==> config.mk <==
export PLATFORM = ihp-sg13g2
export DESIGN_NAME = alu_sequencer
export DESIGN_NICKNAME = d
export VERILOG_FILES = /design/src/rtl/alu_sequencer_pkg.sv /design/src/rtl/alu_sequencer_op_decode.sv /design/src/rtl/alu_sequencer.sv
export SDC_FILE = /design/constraint.sdc
export NUM_CORES = 1
export LEC_CHECK = 0
export BUFFER_PORTS_ARGS = -buffer_cell sg13g2_buf_2
export CORE_MARGIN = 25
export CORE_UTILIZATION = 50
export CTS_BUF_LIST = sg13g2_buf_8
export DETAILED_ROUTE_END_ITERATION = 8
export PLACE_DENSITY = 0.82
export SYNTH_ARGS = -nofsm -noshare
export SYNTH_HDL_FRONTEND = slang
export SYNTH_HIERARCHICAL = 1
export SYNTH_SLANG_ARGS = --single-unit
==> constraint.sdc <==
create_clock -name clock -period 0.9 [get_ports clock]
set_input_delay 0 -clock clock [delete_from_list [all_inputs] [get_ports clock]]
set_output_delay 0 -clock clock [all_outputs]
set_load 0.1 [all_outputs]
==> src/rtl/alu_sequencer_pkg.sv <==
// ---------------------------------------------------------------------------
// alu_sequencer_pkg
// Shared definitions for the ALU sequencer:
//   - ALU_* opcode encodings (4-bit). Codes 4'hC..4'hF are undefined.
//   - Flag bit indices inside the 4-bit flags word.
//   - FSM state encodings.
//   - Opcode class enum and decode helpers is_reg_form / is_imm_form / is_cm_form.
// ---------------------------------------------------------------------------
package alu_sequencer_pkg;

    // Register-form operations: y operand comes from the register file.
    localparam logic [3:0] ALU_SUM = 4'h0;
    localparam logic [3:0] ALU_SB  = 4'h1;
    localparam logic [3:0] ALU_ANR = 4'h2;
    localparam logic [3:0] ALU_ORR = 4'h3;
    localparam logic [3:0] ALU_XRR = 4'h4;
    // Immediate-form operations: y operand is the instruction immediate.
    localparam logic [3:0] ALU_SMI = 4'h5;
    localparam logic [3:0] ALU_SBI = 4'h6;
    localparam logic [3:0] ALU_ANI = 4'h7;
    localparam logic [3:0] ALU_ORI = 4'h8;
    localparam logic [3:0] ALU_XRI = 4'h9;
    // Complement: y operand is forced to zero.
    localparam logic [3:0] ALU_CM  = 4'hA;
    localparam logic [3:0] ALU_CMI = 4'hB;

    // Flag bit positions (bit 3 is passed through from the ALU unchanged).
    localparam int CARRY_FLAG = 0;
    localparam int NEG_FLAG   = 1;
    localparam int ZERO_FLAG  = 2;

    // FSM state encodings.
    localparam logic [1:0] ST_IDLE = 2'd0;
    localparam logic [1:0] ST_READ = 2'd1;
    localparam logic [1:0] ST_EXEC = 2'd2;

    typedef enum logic [1:0] {
        OP_CLASS_REG     = 2'd0,
        OP_CLASS_IMM     = 2'd1,
        OP_CLASS_CM      = 2'd2,
        OP_CLASS_ILLEGAL = 2'd3
    } op_class_e;

    function automatic logic is_reg_form(input logic [3:0] op);
        return (op == ALU_SUM) || (op == ALU_SB) || (op == ALU_ANR) ||
               (op == ALU_ORR) || (op == ALU_XRR);
    endfunction

    function automatic logic is_imm_form(input logic [3:0] op);
        return (op == ALU_SMI) || (op == ALU_SBI) || (op == ALU_ANI) ||
               (op == ALU_ORI) || (op == ALU_XRI);
    endfunction

    function automatic logic is_cm_form(input logic [3:0] op);
        return (op == ALU_CM) || (op == ALU_CMI);
    endfunction

endpackage : alu_sequencer_pkg

==> src/rtl/alu_sequencer_op_decode.sv <==
// ---------------------------------------------------------------------------
// alu_op_decode
// Combinational classifier for an incoming ALU opcode.
// Ports:
//   i_op     in  4  opcode offered by the decoder
//   o_class  out 2  register / immediate / complement / illegal
// ---------------------------------------------------------------------------
module alu_op_decode
    import alu_sequencer_pkg::*;
(
    input  logic [3:0] i_op,
    output op_class_e  o_class
);

    always_comb begin
        // NOTE: default assignment first so every path drives o_class and no latch is inferred.
        o_class = OP_CLASS_ILLEGAL;
        if (is_reg_form(i_op)) begin
            o_class = OP_CLASS_REG;
        end else if (is_imm_form(i_op)) begin
            o_class = OP_CLASS_IMM;
        end else if (is_cm_form(i_op)) begin
            o_class = OP_CLASS_CM;
        end
    end

endmodule : alu_op_decode

==> src/rtl/alu_sequencer.sv <==
// ---------------------------------------------------------------------------
// alu_sequencer
// Control FSM (IDLE -> [READ] -> EXEC -> IDLE) that sequences the 8-bit ALU
// for one instruction at a time. Owns the accumulator and the flags register;
// the accumulator is always the ALU x operand.
//
// Build option: ALU_ZERO_FLAG_EN -- when defined, flags[ZERO_FLAG] is written
// with (alu_out == 0) instead of the ALU's own zero bit.
//
// Ports:
//   clock, reset                 clock; synchronous active-high reset
//   instr_valid/instr_ready      instruction handshake (ready only in IDLE)
//   instr_op/instr_reg/instr_imm decoded instruction fields
//   rf_rd_en/rf_rd_addr          register-file read request (in READ)
//   rf_rd_data                   read data, valid the cycle after rf_rd_en
//   alu_x/alu_y/alu_operation    ALU operands/op (non-zero only in EXEC)
//   alu_out/alu_flags            combinational ALU result and flags
//   acc_wr_en/acc_wr_data        direct accumulator load (IDLE, no accept)
//   acc_out/flags_out            accumulator and flags registers
//   done/illegal                 one-cycle retire pulse / undefined opcode
// ---------------------------------------------------------------------------
module alu_sequencer
    import alu_sequencer_pkg::*;
#(
    parameter int RF_ADDR_W = 3
) (
    input  logic                 clock,
    input  logic                 reset,
    input  logic                 instr_valid,
    output logic                 instr_ready,
    input  logic [3:0]           instr_op,
    input  logic [RF_ADDR_W-1:0] instr_reg,
    input  logic [7:0]           instr_imm,
    output logic                 rf_rd_en,
    output logic [RF_ADDR_W-1:0] rf_rd_addr,
    input  logic [7:0]           rf_rd_data,
    output logic [7:0]           alu_x,
    output logic [7:0]           alu_y,
    output logic [3:0]           alu_operation,
    input  logic [7:0]           alu_out,
    input  logic [3:0]           alu_flags,
    input  logic                 acc_wr_en,
    input  logic [7:0]           acc_wr_data,
    output logic [7:0]           acc_out,
    output logic [3:0]           flags_out,
    output logic                 done,
    output logic                 illegal
);

    logic [1:0]           r_state;
    logic [3:0]           r_op;
    logic [RF_ADDR_W-1:0] r_reg;
    logic [7:0]           r_imm;
    op_class_e            r_class;
    logic [7:0]           r_acc;
    logic [3:0]           r_flags;
    logic                 r_done;
    logic                 r_illegal;

    op_class_e            w_class;
    logic                 w_accept;
    logic [3:0]           w_flags_next;

    alu_op_decode u_decode (
        .i_op    (instr_op),
        .o_class (w_class)
    );

    // Ready depends on state alone so the decoder never sees a combinational
    // path from its own valid back to ready.
    assign instr_ready = (r_state == ST_IDLE);
    assign w_accept    = instr_valid && instr_ready;

    assign rf_rd_en    = (r_state == ST_READ);
    assign rf_rd_addr  = r_reg;

    assign acc_out     = r_acc;
    assign flags_out   = r_flags;
    assign done        = r_done;
    assign illegal     = r_illegal;

    // Operand mux: quiet (all zero) outside EXEC.
    always_comb begin
        alu_x         = '0;
        alu_y         = '0;
        alu_operation = '0;
        if (r_state == ST_EXEC) begin
            alu_x         = r_acc;
            alu_operation = r_op;
            case (r_class)
                OP_CLASS_REG: alu_y = rf_rd_data;
                OP_CLASS_IMM: alu_y = r_imm;
                default:      alu_y = '0;
            endcase
        end
    end

    always_comb begin
        w_flags_next = alu_flags;
`ifdef ALU_ZERO_FLAG_EN
        w_flags_next[ZERO_FLAG] = (alu_out == 8'h00);
`endif
    end

    always_ff @(posedge clock) begin
        // NOTE: non-blocking assignments so every register samples pre-edge values.
        if (reset) begin
            r_state   <= ST_IDLE;
            r_op      <= '0;
            r_reg     <= '0;
            r_imm     <= '0;
            r_class   <= OP_CLASS_REG;
            r_acc     <= '0;
            r_flags   <= '0;
            r_done    <= 1'b0;
            r_illegal <= 1'b0;
        end else begin
            r_done    <= 1'b0;
            r_illegal <= 1'b0;
            case (r_state)
                ST_IDLE: begin
                    if (w_accept) begin
                        r_op    <= instr_op;
                        r_reg   <= instr_reg;
                        r_imm   <= instr_imm;
                        r_class <= w_class;
                        case (w_class)
                            OP_CLASS_REG: r_state <= ST_READ;
                            OP_CLASS_IMM,
                            OP_CLASS_CM:  r_state <= ST_EXEC;
                            default: begin
                                // Undefined opcode retires at once without
                                // touching acc or flags.
                                r_done    <= 1'b1;
                                r_illegal <= 1'b1;
                            end
                        endcase
                    end else if (acc_wr_en) begin
                        r_acc <= acc_wr_data;
                    end
                end
                ST_READ: begin
                    r_state <= ST_EXEC;
                end
                ST_EXEC: begin
                    r_acc   <= alu_out;
                    r_flags <= w_flags_next;
                    r_done  <= 1'b1;
                    r_state <= ST_IDLE;
                end
                default: begin
                    r_state <= ST_IDLE;
                end
            endcase
        end
    end

endmodule : alu_sequencer

# After elaboration in Yosys (flattened, before gate mapping)

Index checks and enable logic that the tools add are counted.

Output and inout bits: 39
Bits of input ports: 47
Logic and storage cells: 67
Bits in registers: 33

Reductions and logical operators: 21
Eq/ne operators: 20
Mux-type cells: 16
Bitwise operators: 1

Operator list:

| operator                                                                | number |
|---|---|
| 8-bit 2-to-1 mux                                                        | 4 |
| 8-bit one-hot mux with 2 select lines                                   | 2 |
| 4-bit by 3-bit == test with 1-bit output, second input constant         | 4 |
| 4-bit == test, second input constant                                    | 4 |
| 1-bit logical OR                                                        | 9 |
| 4-bit by 2-bit == test with 1-bit output, second input constant         | 2 |
| 2-bit one-hot mux with 2 select lines                                   | 2 |
| 2-bit by 1-bit == test with 1-bit output, second input constant         | 3 |
| 2-bit logical NOT                                                       | 3 |
| 2-bit 2-to-1 mux                                                        | 3 |
| 2-bit == test, second input constant                                    | 2 |
| 4-bit by 1-bit == test with 1-bit output, second input constant         | 1 |
| 4-bit logical NOT                                                       | 1 |
| 4-bit 2-to-1 mux                                                        | 1 |
| 2-bit by 1-bit inequality test with 1-bit output, second input constant | 2 |
| 2-bit AND reduction                                                     | 2 |
| 2-bit OR reduction                                                      | 2 |
| 1-bit 2-to-1 mux                                                        | 3 |
| 3-bit by 1-bit inequality test with 1-bit output, second input constant | 1 |
| 3-bit AND reduction                                                     | 1 |
| 3-bit OR reduction                                                      | 1 |
| 2-bit inequality test, second input constant                            | 1 |
| 1-bit one-hot mux with 2 select lines                                   | 1 |
| 2-bit nonzero test                                                      | 1 |
| other kinds (2)                                                         | 2 |

# Logic depth before layout (Yosys ltp)

Word-level depth: 12
Gate-level depth with buffers: 7
Depth with buffers taken out: 5

# Modules after synthesis

The synthesis kept the hierarchy.

Modules (own cells, without submodules):

| module        | area each (um^2) | times used | cells each | sequential area each (um^2) |
|---|---|---|---|---|
| alu_sequencer | 3197.0           | 1          | 202        | 1616.6 |
| alu_op_decode | 38.1             | 1          | 5          | 0.0 |

# Least setup slack after synthesis

OpenSTA, ideal clock, no wires.

Kind: flip-flop to output port
Start point: reg r_acc[0], in the netlist acc_out[0]
End point: out alu_x[0]
Setup slack: -0.278 ns
Buffers on the path: 0
Data required time: 0.900 ns
Arrival time: 1.178 ns
Cell stages (with the launch flop): 3
Cell sequence: dfrbpq_1 > inv_1 > nor2_1

Longest elaborated chain between the ends: 1

RTL lines:

| element                | line                 | RTL |
|---|---|---|
| start, declared        | alu_sequencer.sv:55  | `logic [7:0] r_acc;` |
| start signal, assigned | alu_sequencer.sv:139 | `r_acc <= acc_wr_data;` |
| start signal, assigned | alu_sequencer.sv:146 | `r_acc <= alu_out;` |
| 8-bit 2-to-1 mux       | alu_sequencer.sv:87  | `if (r_state == ST_EXEC) begin` |
| end, declared          | alu_sequencer.sv:37  | `output logic [7:0] alu_x,` |

No other way between the ends.

# Worst setup path in the final report

Start point: reg r_state[1]
End point: reg r_state[0]

Longest elaborated chain between the ends: 4
Elaborated cells between the ends (all ways): 7
Classes of those cells: eq/ne (3); mux (1); reduce/logical (3)

RTL lines:

| element                                                           | line                                      | RTL |
|---|---|---|
| start, declared                                                   | alu_sequencer.sv:50                       | `logic [1:0] r_state;` |
| start signal, assigned                                            | alu_sequencer.sv:108                      | `r_state <= ST_IDLE;` |
| start signal, assigned                                            | alu_sequencer.sv:128                      | `OP_CLASS_REG: r_state <= ST_READ;` |
| start signal, assigned                                            | alu_sequencer.sv:130                      | `OP_CLASS_CM: r_state <= ST_EXEC;` |
| 2-bit logical NOT                                                 | alu_sequencer.sv:71, alu_sequencer.sv:120 |  |
| 1-bit logical AND                                                 | alu_sequencer.sv:72                       | `assign w_accept = instr_valid && instr_ready;` |
| 2-bit by 1-bit inequality test with 1-bit output (no source line) | --                                        |  |
| 2-bit AND reduction (no source line)                              | --                                        |  |

Several ways; a longest one is shown, not always the timed one.
A chain may end at the register's enable or synchronous reset.

==> impl_metrics.csv <==
group,metric,value,unit
synth,synth_top_flop_cell,"dfrbpq_1",
timing,max_freq,0.964,GHz
setup_path,critPathArrivalTime,1.05,ns
timing,slew_headroom,87.8,%
power_and_ir_drop,power,4.56,mW
setup_path,required,0.91,ns
clock_network,ctsLongestPathBuffers,2,
floorplanning,start_util,53.7,%
timing,skew,0.00330,ns
flow_run,max_cap_violations,0,
setup_path,start_kind,"flip-flop",
placed_design,dp.cells,334,
power_and_ir_drop,power.internal,3.32,mW
timing,rsz0062_at_grt,"true",
status,violations,"negative setup slack",
power_and_ir_drop,combPwrFrac,24.8,%
global_routing,grt_pass1_vias,2083,
clock_network,clkSinkCount,33,
global_routing,grt_max_degree,9,
timing,fin_ws,-0.137,ns
finish,syn_to_final_growth,79.0,%
finish,nNetsFinal,407,
routing,drc,0,
timing,worstMarginPinSlew,0.305,ns
floorplanning,taps,0,
setup_path,path_max_fanout,6,
clock_network,cts-root-buf,"buf_8",
routing,top_layer,"Metal5",
synth,netlist_area,3240,sq um
finish,instances_no_fill,365,
finish,nFillCells,83,
power_and_ir_drop,pwr-share-seq,47.5,%
setup_path,path_class,"flip-flop to flip-flop",
routing,drt_iter0_drc,369,
timing,hold_viol_final,0,
power_and_ir_drop,switching_power,1.24,mW
routing,metal2Wirelength,6800,um
power_and_ir_drop,clockPowerShare,27.7,%
global_routing,gr-total-overflow,0,
floorplanning,boundaryPins,86,
global_routing,track_usage,8.58,%
timing,setup_violations,34,
routing,postRouteAntennaNets,0,
global_routing,grt_first_pass_wirelength,16000,um
floorplanning,die_w,130,um
power_and_ir_drop,power.leakage,108,nW
routing,post_drt_wl_per_cell,37.5,um
finish,antenna_cells,0,
routing,vias_per_cell,6.67,
placed_design,place.gp.congestion,0.509,
floorplanning,fp.dieH,130,um
synth,syn_avg_cell_area,15.6,sq um
finish,drive_gt1_share,44.1,%
synth,synth_cells,207,
clock_network,htree_levels,3,
routing,routed_wl,13700,um
synth,ys_seq_area_share,50.0,%
routing,vias,2433,
status,status,"finished, violations left",
timing,drv_fanout,0,
global_routing,antenna_found_initial,0,
placed_design,io_buffers,85,
synth,synth_seq_cells,33,
power_and_ir_drop,p_per_area,787,nW/um^2
timing,fin_crit,1.04,ns
clock_network,clk-insertion-delay-late,0.17,ns
clock_network,tritoncts,"done",
power_and_ir_drop,vdd.ir_drop.worst,8090,uV
placed_design,dp.final_hpwl,7520,um
routing,wl_metal3,4730,um
clock_network,clk_pin_slew,0.03,ns
synth,yosys_warnings,4,
power_and_ir_drop,switching_share,27.2,%
synth,yosysUniqueCellTypes,23,
timing,post-route-period-util,115,%
timing,setup_tns,-1.86,ns
timing,drv_slew,0,
setup_path,end_kind,"flip-flop",
floorplanning,num_rows,20,
routing,dr.pass1.iters,5,
routing,wl_metal4,2120,um
clock_network,cts_buffers,9,
hold_path,worst_hold_path_type,"input port to flip-flop",
floorplanning,die-area,17000,sq um
floorplanning,fp.coreArea,6020,sq um
==> per-stage QoR <==
stage | setup slack (ns) | instance area, sq um | hold slack, ns | util (%)
finish | -0.137 | 5790 | 0.0175 | 96.1
global route | -0.180 | 5790 | 0.0129 | 96.1
CTS | -0.0571 | 5480 | 0.000243 | 91.0
detailed placement | -0.0309 | 5030 | 0.162 | 83.5
global placement | 0.0436 | 5030 | 0.162 | 83.5
floorplan | -0.271 | 3510 | 0.104 | -
==> synthesized netlist by cell type, types with 2 or more instances <==
master | count | share of area (%)
dfrbpq_1 | 33 | 50
a21oi_1 | 31 | 8.7
o21ai_1 | 29 | 8.1
inv_1 | 21 | 3.5
nand3_1 | 18 | 5.0
nor2_1 | 17 | 3.8
nor2b_1 | 10 | 2.8
a221oi_1 | 8 | 3.6
nand2_1 | 8 | 1.8
buf_1 | 7 | 1.6
and2_1 | 6 | 1.7
buf_4 | 4 | 1.8
nor3_1 | 3 | 0.84
buf_16 | 2 | 2.8
buf_2 | 2 | 0.56
==> flip-flops by register name (all words and copies together), names as in the netlist <==
name        cells
r_imm           8
r_op            4
flags_out       4
rf_rd_addr      3
r_state         2
done            1
illegal         1
acc_out         8
r_class         2
==> path summary, 6_finish.rpt <==
| kind | depth (start not counted) | from | slack, ns | end |
|---|---|---|---|---|
| worst max-delay path | 5 | r_state[1]$_SDFFE_PP0P_ | -0.14 | r_state[0]$_SDFFE_PP0P_ |
| worst min-delay path | 3 | acc_wr_data[1] | 0.02 | acc_out[1]$_SDFFE_PP0P_ |
| worst max register to register | 5 | r_state[1]$_SDFFE_PP0P_ | -0.14 | r_state[0]$_SDFFE_PP0P_ |
| worst min register to register | 2 | flags_out[2]$_SDFFE_PP0P_ | 0.30 | flags_out[2]$_SDFFE_PP0P_ |
==> cell usage in the layout, fill, tap and decap left out, drive strengths merged <==
cell	count
nor3	3
dlygate4sd3	7
nor2	17
or2	1
nand3	18
o21ai	29
nor2b	11
dfrbpq	33
tiehi	33
and2	6
buf	128
nand2b	2
a221oi	8
inv	29
nand2	8
xor2	1
a21oi	31
==> power groups by stage <==
| stage | registers, mW | clock network, mW | logic (mW) |
|---|---|---|---|
| floorplan | 2.36 | 0 | 0.399 |
| CTS | 2.16 | 1.20 | 0.955 |
| detailed placement | 2.17 | 0 | 0.901 |
| finish | 2.17 | 1.26 | 1.13 |
| global route | 2.17 | 1.32 | 1.18 |
| global placement | 2.17 | 0 | 0.882 |
==> layout make-up <==
cell class	count	area (sq um)	share of cell area, %
multi-input cells	135	1330	23.0
tie cells	33	240	4.14
clock buffers	9	212	3.67
clock inverters	7	38.1	0.658
flip-flops and latches	33	1630	28.2
inverters	22	132	2.29
repair buffers	126	2200	38.1
==> worst max-delay path, cell delays in order, from the launching register on <==
cell and delay [ns]:
dfrbpq_2 0.20, or2_2 0.21, inv_8 0.05, buf_16 0.08, nand3_1 0.17, nor3_1 0.18
==> cells by family (layout without fill, tap and decap cells) <==
family / count (synthesis) / in the layout / share of synthesized area [%]
AOI/OAI and AO/OA: 68 / 68 / 20.4
other: 1 / 33 / 0.224
buffers and inverters: 38 / 164 / 11.6
xor gates and xnor gates: 1 / 1 / 0.449
DFF: 33 / 33 / 50.0
and+or+nand+nor: 66 / 66 / 17.4
==> repair_timing <==
| action | 4_1_cts | 5_1_grt |
|---|---|---|
| endpoints found under the setup margin | 34 | 53 |
| hold buffers | 4 | 3 |
| gates resized for setup | 22 | 39 |
| endpoints found under the hold margin | 4 | 3 |
| setup buffers | 5 | 3 |
| cloned | 0 | 0 |
| pin swaps | 15 | 22 |
==> routing by layer <==
metal / GRT usage [%] / vias to the layer above
Metal1: - / 1004
Metal2: 23.9 / 1151
Metal3: 11.1 / 270
Metal4: 0.895 / 8
Metal5: 0 / -
Power figures use the tool's default switching activity.
